**src/rtl/hazard_fwd_ctrl.sv**
```systemverilog
// hazard_fwd_ctrl
//
// Forwarding and hazard controller for the execute stage of a 5-stage
// RISC-V pipeline. A shadow pipeline (EX, MEM, WB) follows the destination
// register of every in-flight instruction. From it the block drives the
// selects of the two EX operand muxes and the stall/flush controls that
// gate PC, IF/ID and ID/EX.
//
// Build option: define FWD_EN to enable operand forwarding with a single
// load-use bubble. Without FWD_EN the selects are tied to 0 and the block
// stalls until every used source has left EX and MEM.
//
// Ports:
//   clk, rst                 clock, synchronous active-high reset
//   id_valid_i               ID holds a real instruction
//   id_rs1_i, id_rs2_i       ID source register indices
//   id_use_rs1_i/_rs2_i      ID instruction reads rs1 / rs2
//   id_rd_i                  ID destination register index
//   id_reg_write_i           ID instruction writes rd
//   id_mem_read_i            ID instruction is a load
//   ex_branch_taken_i        branch/jump resolved taken in EX
//   fwd_a_sel_o/fwd_b_sel_o  0 regfile, 1 EX/MEM result, 2 MEM/WB result
//   pc_write_en_o            PC may update
//   ifid_write_en_o          IF/ID may update
//   ifid_flush_o             clear IF/ID
//   idex_flush_o             load a bubble into ID/EX
//   stall_cycles_o           saturating count of cycles with PC held
module hazard_fwd_ctrl #(
    parameter int REG_ADDR_W  = 5,
    parameter int STALL_CNT_W = 16
) (
    input  logic                   clk,
    input  logic                   rst,
    input  logic                   id_valid_i,
    input  logic [REG_ADDR_W-1:0]  id_rs1_i,
    input  logic [REG_ADDR_W-1:0]  id_rs2_i,
    input  logic                   id_use_rs1_i,
    input  logic                   id_use_rs2_i,
    input  logic [REG_ADDR_W-1:0]  id_rd_i,
    input  logic                   id_reg_write_i,
    input  logic                   id_mem_read_i,
    input  logic                   ex_branch_taken_i,
    output logic [1:0]             fwd_a_sel_o,
    output logic [1:0]             fwd_b_sel_o,
    output logic                   pc_write_en_o,
    output logic                   ifid_write_en_o,
    output logic                   ifid_flush_o,
    output logic                   idex_flush_o,
    output logic [STALL_CNT_W-1:0] stall_cycles_o
);

    // Shadow pipeline: _p0 = EX, _p1 = MEM, _p2 = WB
    logic                  vld_p0, vld_p1, vld_p2;
    logic [REG_ADDR_W-1:0] rd_p0, rd_p1, rd_p2;
    logic                  rw_p0, rw_p1, rw_p2;
    logic                  mr_p0, mr_p1, mr_p2;

    logic ex_wr, mem_wr, stall;

    function automatic logic src_hit(input logic use_bit,
                                     input logic [REG_ADDR_W-1:0] rs,
                                     input logic [REG_ADDR_W-1:0] rd);
        return use_bit && (rs == rd);
    endfunction

    function automatic logic [STALL_CNT_W-1:0] sat_inc(input logic [STALL_CNT_W-1:0] v);
        return (v == '1) ? v : v + {{(STALL_CNT_W-1){1'b0}}, 1'b1};
    endfunction

    // x0 is hard-wired zero, so a write to it never creates a dependency
    assign ex_wr  = vld_p0 && rw_p0 && (rd_p0 != '0);
    assign mem_wr = vld_p1 && rw_p1 && (rd_p1 != '0);

`ifdef FWD_EN
    typedef enum logic {IDLE, LU_STALL} state_t;
    state_t state;
    logic   lu_hazard;

    // Only a load still in EX cannot be forwarded in time
    assign lu_hazard = id_valid_i && ex_wr && mr_p0 &&
                       (src_hit(id_use_rs1_i, id_rs1_i, rd_p0) ||
                        src_hit(id_use_rs2_i, id_rs2_i, rd_p0));
    assign stall = (state == IDLE) && lu_hazard && !ex_branch_taken_i;

    // After one bubble the load sits in MEM and is forwarded from MEM/WB
    always_ff @(posedge clk) begin
        if (rst) begin
            state <= IDLE;
        end else if (ex_branch_taken_i) begin
            state <= IDLE;
        end else begin
            case (state)
                IDLE:     if (lu_hazard) state <= LU_STALL;
                LU_STALL: state <= IDLE;
                default:  state <= IDLE;
            endcase
        end
    end

    // EX/MEM result has priority: it is the younger producer
    function automatic logic [1:0] fwd_sel(input logic use_bit,
                                           input logic [REG_ADDR_W-1:0] rs);
        if (use_bit && ex_wr && !mr_p0 && (rs == rd_p0))
            return 2'd1;
        else if (use_bit && mem_wr && (rs == rd_p1))
            return 2'd2;
        else
            return 2'd0;
    endfunction

    // Selects are registered so they line up with the instruction in EX
    always_ff @(posedge clk) begin
        if (rst || idex_flush_o || !id_valid_i) begin
            fwd_a_sel_o <= 2'd0;
            fwd_b_sel_o <= 2'd0;
        end else begin
            fwd_a_sel_o <= fwd_sel(id_use_rs1_i, id_rs1_i);
            fwd_b_sel_o <= fwd_sel(id_use_rs2_i, id_rs2_i);
        end
    end
`else
    // No bypass paths: hold the reader until its producers are past MEM
    assign stall = id_valid_i && !ex_branch_taken_i &&
                   ((ex_wr  && (src_hit(id_use_rs1_i, id_rs1_i, rd_p0) ||
                                src_hit(id_use_rs2_i, id_rs2_i, rd_p0))) ||
                    (mem_wr && (src_hit(id_use_rs1_i, id_rs1_i, rd_p1) ||
                                src_hit(id_use_rs2_i, id_rs2_i, rd_p1))));

    assign fwd_a_sel_o = 2'd0;
    assign fwd_b_sel_o = 2'd0;
`endif

    // A taken branch overrides any stall
    assign pc_write_en_o   = !stall;
    assign ifid_write_en_o = !stall;
    assign ifid_flush_o    = ex_branch_taken_i;
    assign idex_flush_o    = stall || ex_branch_taken_i;

    // ID -> EX -> MEM -> WB
    always_ff @(posedge clk) begin
        if (rst) begin
            vld_p0 <= 1'b0;
            vld_p1 <= 1'b0;
            vld_p2 <= 1'b0;
        end else begin
            vld_p0 <= id_valid_i && !idex_flush_o;
            vld_p1 <= vld_p0;
            vld_p2 <= vld_p1;
        end
    end

    always_ff @(posedge clk) begin
        rd_p0 <= id_rd_i;
        rw_p0 <= id_reg_write_i;
        mr_p0 <= id_mem_read_i;
        rd_p1 <= rd_p0;
        rw_p1 <= rw_p0;
        mr_p1 <= mr_p0;
        rd_p2 <= rd_p1;
        rw_p2 <= rw_p1;
        mr_p2 <= mr_p1;
    end

    // The register file is write-through, so the WB entry never feeds a
    // decision; it is kept so the shadow pipeline mirrors the real one.
    logic unused_shadow;
    assign unused_shadow = ^{vld_p2, rd_p2, rw_p2, mr_p2, mr_p1, mr_p0};

    always_ff @(posedge clk) begin
        if (rst)
            stall_cycles_o <= '0;
        else if (!pc_write_en_o)
            stall_cycles_o <= sat_inc(stall_cycles_o);
    end

endmodule

```
**config.mk**
```make
export PLATFORM = asap7
export DESIGN_NAME = hazard_fwd_ctrl
export DESIGN_NICKNAME = d
export VERILOG_FILES = /design/src/rtl/hazard_fwd_ctrl.sv
export SDC_FILE = /design/constraint.sdc
export NUM_CORES = 1
export LEC_CHECK = 0
export BUFFER_PORTS_ARGS = -buffer_cell BUFx2_ASAP7_75t_R
export CAP_MARGIN = 10
export CORE_MARGIN = 2.5
export CORE_UTILIZATION = 55
export CORNER = WC
export DETAILED_ROUTE_END_ITERATION = 8
export PLACE_DENSITY = 0.91
export SYNTH_ARGS = -nofsm -noshare
export SYNTH_HDL_FRONTEND = slang
export SYNTH_SLANG_ARGS = --single-unit
```
**constraint.sdc**
```tcl
# times in ps, capacitances in fF
create_clock -name clk -period 900 [get_ports clk]
set_input_delay 45 -clock clk [delete_from_list [all_inputs] [get_ports clk]]
set_output_delay 45 -clock clk [all_outputs]
set_load 2 [all_outputs]
```
[Yosys cells after proc, flatten, opt, wreduce, memory -nomap -nowiden]
Cells that the tools add are included.
Word-level totals
  flip-flop bits (word level): 30
  input port bits: 23
  word-level logic and storage cells: 37
Operators by class
  add/sub/neg operators: 1
  reduce and logical (&&, ||, !) cells: 23
  equality and inequality tests: 5
  bitwise operators: 1
Operators by type and width (number)
  == test 5 bit: 4
  adder 16 x 1 -> 16 bit, second input constant: 1
  == test 16 bit, second input constant: 1
  logical AND 1 bit: 13
  nonzero test 5 bit: 2
  logical OR 1 bit: 4
  zero test 1 bit: 3
  AND reduction 2 bit: 1
  NOT 1 bit: 1

[Longest topological paths before layout]
Gate-level depths: netlist (run 1).
  word-level depth: 9
  depth in mapped cells: 8
  depth with buffers taken out: 7

[Worst setup path after synthesis (run 1)]
No wires, ideal clock.
  path type: reg-to-reg
  from: reg stall_cycles_o[0]
  to: reg stall_cycles_o[13]
  data required time: 870.9 ps
  cell stages (with the launch flop): 9
  setup time: 29.1 ps
  data arrival time: 521.4 ps
  slack: 349.5 ps
  cell sequence: DFFHQNx1 > OR5x2 > OR4x1 > OR4x1 > NAND3x2 > AND2x4 > BUFx12f > OR3x1 > AND3x2
Between the ends
  longest elaborated chain between the ends: 3
  elaborated cells between the ends (all ways): 4
  those cells by class: add/sub: 1; eq/ne: 1; bitwise: 1; reduce/logical: 1
RTL lines
  start: declaration: line 49  | output logic [STALL_CNT_W-1:0] stall_cycles_o
  start signal: assignment: line 173  | stall_cycles_o <= sat_inc(stall_cycles_o);
  branches (longest 3 deep; another with adder 16 x 1 -> 16 bit)
Parallel ways; which one is timed is not known.
A chain may end at the register's enable or synchronous reset.

[Worst setup path in the final report (run 1)]
  from: reg stall_cycles_o[0]
  to: reg stall_cycles_o[6]
The elaborated chain is that of the path after synthesis.

==> impl_metrics.toml, run 1 <==
[cts]
cts_root_buf = "BUFx2"
postCtsResizedCells = 0
path_clk_slew_ps = 44
htree_levels = 2
clkSinkCount = 30
cts_tree = "done"
clockBufferDepth = 2
clk_latency_ps = 76
cts_buffers = 5

[sta]
fmax_mhz = 1740
skew_ps = 7.87
worst_hold_slack_ps = 5.11
period_share_pct = 63.7
hold_viol = 0
fin_crit_ps = 574
rsz0062_at_grt = "no"
worst_pin_slew_ps = 119
setup_viol = 0
slew_headroom_pct = 62.7
fin_setup_tns_ps = 0
drv_slew = 0

[finish]
drive_above_1_share_pct = 42.9
multi_input_area_um2 = 12.3
n_antenna_cell = 0
area_delta_synth_final_pct = 20.1
seq_area_um2 = 8.75
final_area_um2 = 28.4
fillers = 198
layout.nets = 253

[routing]
ant_nets = 0
num_vias = 1723
wl_m4_um = 50
drc = 0
wl_um = 489
wl_m3_um = 222
wire_per_inst_um = 1.77
drt_iter0_drc = 42
firstDrtPassIters = 4
drt-m2-wl_um = 166
viasPerCell = 6.22
top_layer_used = "M5"

[placement]
placed_area_um2 = 26.7
dpl.hpwl_um = 389
port_buffers = 41
place.gp.congestion = 0.512

[logic_synthesis]
syn_area_um2 = 23.6
synth.avg_cell_area_um2 = 0.131
synthArstFlopShare_pct = 0
yosysSeqAreaShare_pct = 37.0
yosys_warnings = 1
ys_seq_elements = 30
synthFlopType = "DFFHQNx1"
syn_inst = 180
yosysUniqueCellTypes = 39

[floorplan]
ios = 47
initial_core_util_pct = 58.7
die_w_um = 11.6
fp-row-count = 23
die_h_um = 11.6
coreArea_um2 = 40.2
dieArea_um2 = 134

[power_and_ir_drop]
power_density_nw_per_um2 = 2120
p_seq_share_pct = 53.0
p_sw_uw = 14.2
internal_power_uw = 45.7
leakagePower_uw = 0.338
ir_drop_mv = 0.888
p_comb_share_pct = 12.0
p_sw_share_pct = 23.6
clkPwrFrac_pct = 35.0

[global_route]
grt_max_degree = 15
grt_pass1_wl_um = 765
grt-ovfl-total = 0
grt_pass1_vias = 1618
grt_usage_pct = 4.41

[min_path]
holdPathEnd = "vld_p0"
hp-class = "in -> reg"
hold_path_depth = 3
hp-start = "ex_branch_taken_i"

[worst_setup_path]
setup.worst_path.class = "reg -> reg"
required_ps = 953
reg2reg_depth = 7
cp.arrival_ps = 626
r2r_slack_ps = 326
cp_num_buf_inv = 0
endpoint_kind = "register"
worstPathMaxFanout = 14
startpoint_type = "register"
reg2reg_to = "stall_cycles_o[6]"
max_stage_delay_ps = 113
cp_slowest_cell = "DFFHQNx1"
crit_top_cell = "OR4x1"
crit_path_cell_trace = "OR5x2 -> OR4x1 -> OR4x1 -> NAND3x2 -> AND2x4 -> OR3x1 -> AND3x1"
cp_top_family = "simple AND/OR/NAND/NOR gates"
reg2reg_from = "stall_cycles_o[0]"

[run]
cap_violations = 0

[outcome]
status = "finished clean"
## registers in the layout, summed over array words and instances, names as in the netlist
signal,flops
rd_p0,5
vld_p1,1
rw_p1,1
stall_cycles_o,16
rw_p0,1
vld_p0,1
rd_p1,5
## cell families (layout without fill, tap and decap cells)
group | count (synthesis) | in the layout | share of synthesized area (%)
buf+inv | 41 | 89 | 10.9
flops | 30 | 30 | 37.0
compound gates | 32 | 32 | 15.8
other cells | 1 | 4 | 0.185
simple gates | 61 | 61 | 25.8
xor+xnor | 15 | 15 | 10.2
## final cells by class
cell class | count | share of cell area, %
tap | 46 | 4.73
sequential | 30 | 30.8
inverter | 28 | 4.32
tie | 4 | 0.617
clock buffer | 8 | 2.67
multi-input combinational | 108 | 43.2
timing repair buffer | 53 | 13.6
## metrics by stage
stage / std cells / power (µW) / setup WS, ps / utilization, %
after global placement: 257 / 39.5 / 336 / 66.4
after detailed placement: 257 / 39.7 / 335 / 66.4
after global routing: 277 / 61.8 / 311 / 70.5
after CTS: 277 / 60.2 / 327 / 70.5
final: 277 / 60.3 / 326 / 70.5
after floorplan: 183 / 37.8 / 349 / -
## synthesized netlist by cell type (4+ instances only)
cell      instances  area (µm²)
OR4x1             4       0.408
DFFHQNx1         30        8.75
NOR2x1           10       0.875
AND5x1            7       0.816
AND3x1            4       0.350
INVx1            28        1.22
OR3x1            14        1.22
BUFx2             7       0.510
XNOR2x2           5       0.802
XOR2x2            9        1.44
OA21x2            4       0.408
NAND2x1           6       0.525
AO21x1            9       0.787
## power by group through the flow
stage	combinational, µW	clock (µW)	sequential, µW
finish	7.23	21.1	32.0
global route	7.50	22.3	32.0
CTS	7.17	21.1	31.9
detailed placement	6.50	0	33.2
global placement	6.40	0	33.2
floorplan	4.80	0	33.0
## worst register-to-register path: stages (launching register included)
cell and delay, ps:
DFFHQNx1 113, OR5x2 105, OR4x1 90, OR4x1 78, NAND3x2 38, AND2x4 49, OR3x1 41, AND3x1 38
## per-layer routing
metal / up-vias / track usage (%)
M7: - / 0
M6: 0 / 0
M5: 0 / 3.05
M4: 34 / 2.66
M3: 94 / 7.97
M2: 895 / 8.19
M1: 700 / -
## repair_timing
item,in CTS,in global routing
hold buffers,12,0
hold endpoints to repair,6,0
setup buffers,0,0
## placed cells by master, fill, tap and decap left out, drive strengths merged, types with 4 or more instances in the layout
cell     n
XOR2     9
AND5     7
AND2     4
AO21    11
NOR2    10
BUF     61
TIELO    4
OR4      5
OA21     4
OR3     14
NAND2    7
XNOR2    6
DFFHQN  30
AND3     6
INV     28
## worst max-delay path by stage
stage	slack, ps	startpoint	cells past startpoint	to
detailed placement	335	stall_cycles_o[0]	7	stall_cycles_o[6]
floorplan	349	stall_cycles_o[0]	8	stall_cycles_o[13]
global placement	336	stall_cycles_o[0]	7	stall_cycles_o[6]
finish	326	stall_cycles_o[0]	7	stall_cycles_o[6]
CTS	327	stall_cycles_o[0]	7	stall_cycles_o[6]
global route	311	stall_cycles_o[0]	7	stall_cycles_o[6]
(Power assumes the default switching activity.)
==> run 2, diff against run 1 <==
--- a/config.mk
+++ b/config.mk
@@ -8,10 +8,10 @@
 export BUFFER_PORTS_ARGS = -buffer_cell BUFx2_ASAP7_75t_R
 export CAP_MARGIN = 10
 export CORE_MARGIN = 2.5
-export CORE_UTILIZATION = 55
+export CORE_UTILIZATION = 54
 export CORNER = WC
 export DETAILED_ROUTE_END_ITERATION = 8
-export PLACE_DENSITY = 0.91
+export PLACE_DENSITY = 0.9
 export SYNTH_ARGS = -nofsm -noshare
 export SYNTH_HDL_FRONTEND = slang
 export SYNTH_SLANG_ARGS = --single-unit
==> constraint.sdc (replaced) <==
# times in ps, capacitances in fF
create_clock -name clk -period 570 [get_ports clk]
set_input_delay 28.5 -clock clk [delete_from_list [all_inputs] [get_ports clk]]
set_output_delay 28.5 -clock clk [all_outputs]
set_load 2 [all_outputs]
==> run 2 against run 1 <==
Register-to-register slack got worse by 280 ps. Design area rose by 3.9%. Via count rose by 3.8%. Final cell count rose by 5.4%. Sequential share of layout area fell by 1.1 points. Clock skew rose by 0.11 ps. Hold slack improved by 3.8 ps. Core utilization rose by 2.1 points. Clock power rose by 55%. Flip-flop and latch count did not move. Critical path type unchanged. Largest cell class unchanged. Largest power group unchanged.
==> impl_metrics.toml, run 2 (synthesis results as in run 1) <==
[outcome]
status = "finished clean"

[routing]
wire_per_inst_um = 1.72
firstDrtPassIters = 2
wl_um = 503
drt_iter0_drc = 44
drc = 0
num_vias = 1788
viasPerCell = 6.12
ant_nets = 0

[placement]
dpl.hpwl_um = 399
port_buffers = 41
place.gp.congestion = 0.477

[worst_setup_path]
worstPathMaxFanout = 13
worstSetupPathDepth = 7
cp_top_family = "simple AND/OR/NAND/NOR gates"
endpoint_kind = "register"
cp_num_buf_inv = 0
cp.arrival_ps = 583
startpoint = "rd_p0[0]"
crit_path_cell_trace = "XNOR2x2 -> OR4x1 -> OR3x1 -> AO221x2 -> NAND2x2 -> AND5x1 -> AO21x2"
r2r_slack_ps = 45
max_stage_delay_ps = 110
critPathCapture = "stall_cycles_o[9]"
required_ps = 628
reg2reg_to = "stall_cycles_o[9]"
reg2reg_depth = 7
cp_slowest_cell = "DFFHQNx1"
startpoint_type = "register"
reg2reg_from = "rd_p0[0]"
setup.worst_path.class = "reg -> reg"

[run]
cap_violations = 0

[global_route]
grt_pass1_vias = 1686
grt_pass1_wl_um = 781
grt_max_degree = 15
grt_usage_pct = 4.50
grt-ovfl-total = 0

[floorplan]
dieArea_um2 = 135
die_w_um = 11.6
ios = 47
die_h_um = 11.6
initial_core_util_pct = 58.2
fp-row-count = 23
coreArea_um2 = 40.6

[cts]
path_clk_slew_ps = 42
cts_root_buf = "BUFx2"
cts_buffers = 5
postCtsSetupRepairBufs = 0
htree_levels = 2
clkSinkCount = 30
clockBufferDepth = 2
clk_latency_ps = 77
cts_tree = "done"

[sta]
fin_crit_ps = 525
period_share_pct = 92.1
rsz0062_at_grt = "no"
slew_headroom_pct = 61.1
setup_viol = 0
fin_setup_tns_ps = 0
skew_ps = 7.99
worst_pin_slew_ps = 124
drv_slew = 0
fmax_mhz = 1910
hold_viol = 0

[power_and_ir_drop]
power_density_nw_per_um2 = 3230
leakagePower_uw = 0.356
power.total_uw = 95.2
ir_drop_mv = 1.39

[finish]
fin_util_pct = 72.6
fillers = 202
area_delta_synth_final_pct = 24.7
largest-register = "stall_cycles_o"
drive_above_1_share_pct = 46.3
layout.nets = 268
n_antenna_cell = 0
final_common_cell = "BUFx2"
mostFrequentLayoutCells = "BUFx2, DFFHQNx1, INVx1"
largest_reg_flops = 16
reg.largest.list = "stall_cycles_o x16, rd_p0 x5, rd_p1 x5"

[min_path]
hp-class = "in -> reg"
==> run 2: cell types whose count changed in the layout (fill, tap and decap cells not counted) <==
cell / before / now
BUFx2: 59 / 74
==> run 2: worst min-delay path by stage <==
stage | slack (ps) | to | depth (start not counted) | from
after floorplan | 12 | rd_p0[0] | 0 | id_rd_i[0]
after global placement | 38 | rw_p0 | 1 | id_reg_write_i
after detailed placement | 38 | rw_p0 | 1 | id_reg_write_i
after CTS | 0.3 | rd_p0[2] | 3 | id_rd_i[2]
after global routing | 2 | rd_p0[3] | 3 | id_rd_i[3]
final | 9 | rd_p0[3] | 3 | id_rd_i[3]
==> run 2: final cells by class <==
type	instances	area [µm²]	area share [%]
Clock buffer	8	0.758	2.57
Inverter	28	1.22	4.16
Multi-Input combinational cell	108	12.3	41.6
Sequential cell	30	8.75	29.7
Tap cell	46	1.34	4.55
Tie cell	4	0.175	0.594
Timing Repair Buffer	68	4.96	16.8
==> run 2: layer usage <==
metal | vias up | routed length [µm] | global-route usage (%)
M3 | 95 | 228 | 8.63
M4 | 30 | 68 | 3.53
M2 | 935 | 167 | 7.64
M5 | 0 | 39 | 2.43
M6 | 0 | 0 | 0
M7 | - | 0 | 0
M1 | 728 | - | -
==> run 2: worst register-to-register path, stage delays in order, from the launching register on <==
cell	delay, ps
DFFHQNx1	110
XNOR2x2	65
OR4x1	57
OR3x1	57
AO221x2	68
NAND2x2	52
AND5x1	72
AO21x2	26
==> run 2: timing repair <==
| item | CTS | global route |
|---|---|---|
| hold endpoints to repair | 11 | 3 |
| endpoints found under the setup margin | 0 | 0 |
| resized for setup | 0 | 0 |
| hold buffers | 17 | 3 |
==> run 2: per-stage QoR <==
stage / cells / setup slack (ps) / hold slack [ps] / cell area (µm²)
final: 292 / 45.1 / 8.95 / 29.5
after global routing: 292 / 28.1 / 1.71 / 29.5
after CTS: 289 / 45.8 / 0.267 / 29.2
after detailed placement: 264 / 50.2 / 37.7 / 27.3
after global placement: 264 / 53.2 / 37.5 / 27.3
after floorplan: 183 / 19.5 / 12.5 / 23.8
==> run 2: where the power goes <==
group	internal (µW)	total, µW	leakage, µW	switching, µW
clock	16.5	32.8	0.0118	16.3
combinational	7.31	12.1	0.261	4.53
sequential	49.0	50.3	0.0831	1.30
==> run 3, diff against run 2 <==
--- a/config.mk
+++ b/config.mk
@@ -7,7 +7,7 @@
 export LEC_CHECK = 0
 export BUFFER_PORTS_ARGS = -buffer_cell BUFx2_ASAP7_75t_R
 export CAP_MARGIN = 10
-export CORE_MARGIN = 2.5
+export CORE_MARGIN = 0.5
 export CORE_UTILIZATION = 54
 export CORNER = WC
 export DETAILED_ROUTE_END_ITERATION = 8
==> run 3 against run 2 <==
Via count increased by 0.89%. Critical endpoint unchanged. Critical path type unchanged. Count of clock-buffer cells in the layout is the same. Setup slack worse by 17 ps.
==> impl_metrics.toml, run 3 (synthesis results as in run 1) <==
[outcome]
status = "finished clean"

[worst_setup_path]
crit_path_cell_trace = "XNOR2x2 -> OR4x1 -> OR3x1 -> AO221x2 -> NAND2x2 -> AND5x1 -> AO21x2"
cp_slowest_cell = "DFFHQNx1"
cp.arrival_ps = 595
worstPathMaxFanout = 13
reg2reg_to = "stall_cycles_o[9]"
cp_top_family = "simple AND/OR/NAND/NOR gates"
reg2reg_from = "rd_p0[0]"
reg2reg_depth = 7
setup.worst_path.class = "reg -> reg"
required_ps = 622
worstSetupPathDepth = 7
max_stage_delay_ps = 116
cp_num_buf_inv = 0
r2r_slack_ps = 28
endpoint_kind = "register"
startpoint_type = "register"

[routing]
firstDrtPassIters = 4
ant_nets = 0
drt_iter0_drc = 31
drc = 0
wire_per_inst_um = 1.54
num_vias = 1804
viasPerCell = 6.14
wl_um = 453

[finish]
reg.largest.list = "stall_cycles_o x16, rd_p0 x5, rd_p1 x5"
layout.nets = 268
area_delta_synth_final_pct = 24.9
drive_above_1_share_pct = 46.3
largest-register = "stall_cycles_o"
n_antenna_cell = 0
final_common_cell = "BUFx2"
largest_reg_flops = 16
fillers = 206
stdcell_count = 294
mostFrequentLayoutCells = "BUFx2, DFFHQNx1, INVx1"

[min_path]
holdPathEnd = "rd_p0[3]"
hp-class = "in -> reg"
hold_path_depth = 3
hp-start = "id_rd_i[3]"

[placement]
place.gp.congestion = 0.546
port_buffers = 41
dp.cells = 267
dpl.hpwl_um = 312

[power_and_ir_drop]
ir_drop_mv = 0.837
power_density_nw_per_um2 = 3230
power.total_uw = 95.5
leakagePower_uw = 0.357

[global_route]
grt_max_degree = 15
grt_pass1_wl_um = 722
grt_usage_pct = 9.90
grt-ovfl-total = 0
grt_pass1_vias = 1787

[floorplan]
fp-row-count = 24
ios = 47
die_w_um = 7.62
die_h_um = 7.62
dieArea_um2 = 58.0
coreArea_um2 = 42.3
initial_core_util_pct = 55.8

[cts]
cts_hold_buf = 16
cts_root_buf = "BUFx2"
htree_levels = 2
cts_tree = "done"
cts_buffers = 5
path_clk_slew_ps = 47
clkSinkCount = 30
clk_latency_ps = 75
postCtsResizedCells = 0
clockBufferDepth = 2
postCtsSetupRepairBufs = 0

[sta]
rsz0062_at_grt = "no"
skew_ps = 9.12
slew_headroom_pct = 60.3
fin_crit_ps = 542
hold_viol = 0
fin_setup_tns_ps = 0
setup_viol = 0
fmax_mhz = 1840
worst_pin_slew_ps = 127
drv_slew = 0
period_share_pct = 95.1

[run]
cap_violations = 0
-- run 3: cell counts in the layout (fill, tap and decap cells not counted) --
No cell type changed its count.
-- run 3: per-stage QoR --
| step | util (%) | area [µm²] | hold WS, ps | setup slack, ps |
|---|---|---|---|---|
| floorplan | - | 23.8 | 12.5 | 19.5 |
| global placement | 64.7 | 27.4 | 37.4 | 53.6 |
| detailed placement | 64.7 | 27.4 | 37.6 | 43.3 |
| CTS | 69.2 | 29.3 | 1.92 | 31.7 |
| global route | 69.7 | 29.5 | 2.28 | 15.3 |
| finish | 69.7 | 29.5 | 6.45 | 27.7 |
-- run 3: per-layer routing --
layer	track usage [%]	up-vias	wire length (µm)
M7	0	-	0
M6	0	0	0
M5	2.49	0	12
M4	3.24	31	39
M3	22.0	116	249
M2	19.8	928	152
M1	-	729	-
-- run 3: how the worst max path moves through the flow --
stage	from	end	slack [ps]
3_5_place_dp	rd_p0[0]	stall_cycles_o[9]	43
3_3_place_gp	rd_p0[0]	stall_cycles_o[11]	54
6_report	rd_p0[0]	stall_cycles_o[9]	28
4_1_cts	rd_p0[0]	stall_cycles_o[9]	32
5_1_grt	rd_p0[0]	stall_cycles_o[9]	15
2_1_floorplan	stall_cycles_o[0]	stall_cycles_o[13]	19
-- run 3: power breakdown --
| part | internal [µW] | switching (µW) | leakage [µW] | total, µW |
|---|---|---|---|---|
| logic | 7.19 | 4.61 | 0.263 | 12.1 |
| registers | 48.9 | 1.44 | 0.0831 | 50.5 |
| clock network | 16.5 | 16.5 | 0.0118 | 33.0 |
| total | 72.6 | 22.5 | 0.357 | 95.5 |
-- run 3: final cells by class --
cell class / instances / area [µm²] / area share [%]
tap: 48 / 1.40 / 4.74
tie: 4 / 0.175 / 0.593
inverter: 28 / 1.22 / 4.15
clock buffer: 8 / 0.758 / 2.57
sequential: 30 / 8.75 / 29.6
multi-input combinational: 108 / 12.3 / 41.5
timing repair buffer: 68 / 4.96 / 16.8
-- run 3: worst register-to-register path: cells and delay by family (launching register included) --
family / cells / stage delay [ps]
AND/OR/NAND/NOR: 4 / 240
AO/OA/AOI/OAI: 2 / 96
flip-flops: 1 / 116
XOR/XNOR: 1 / 68
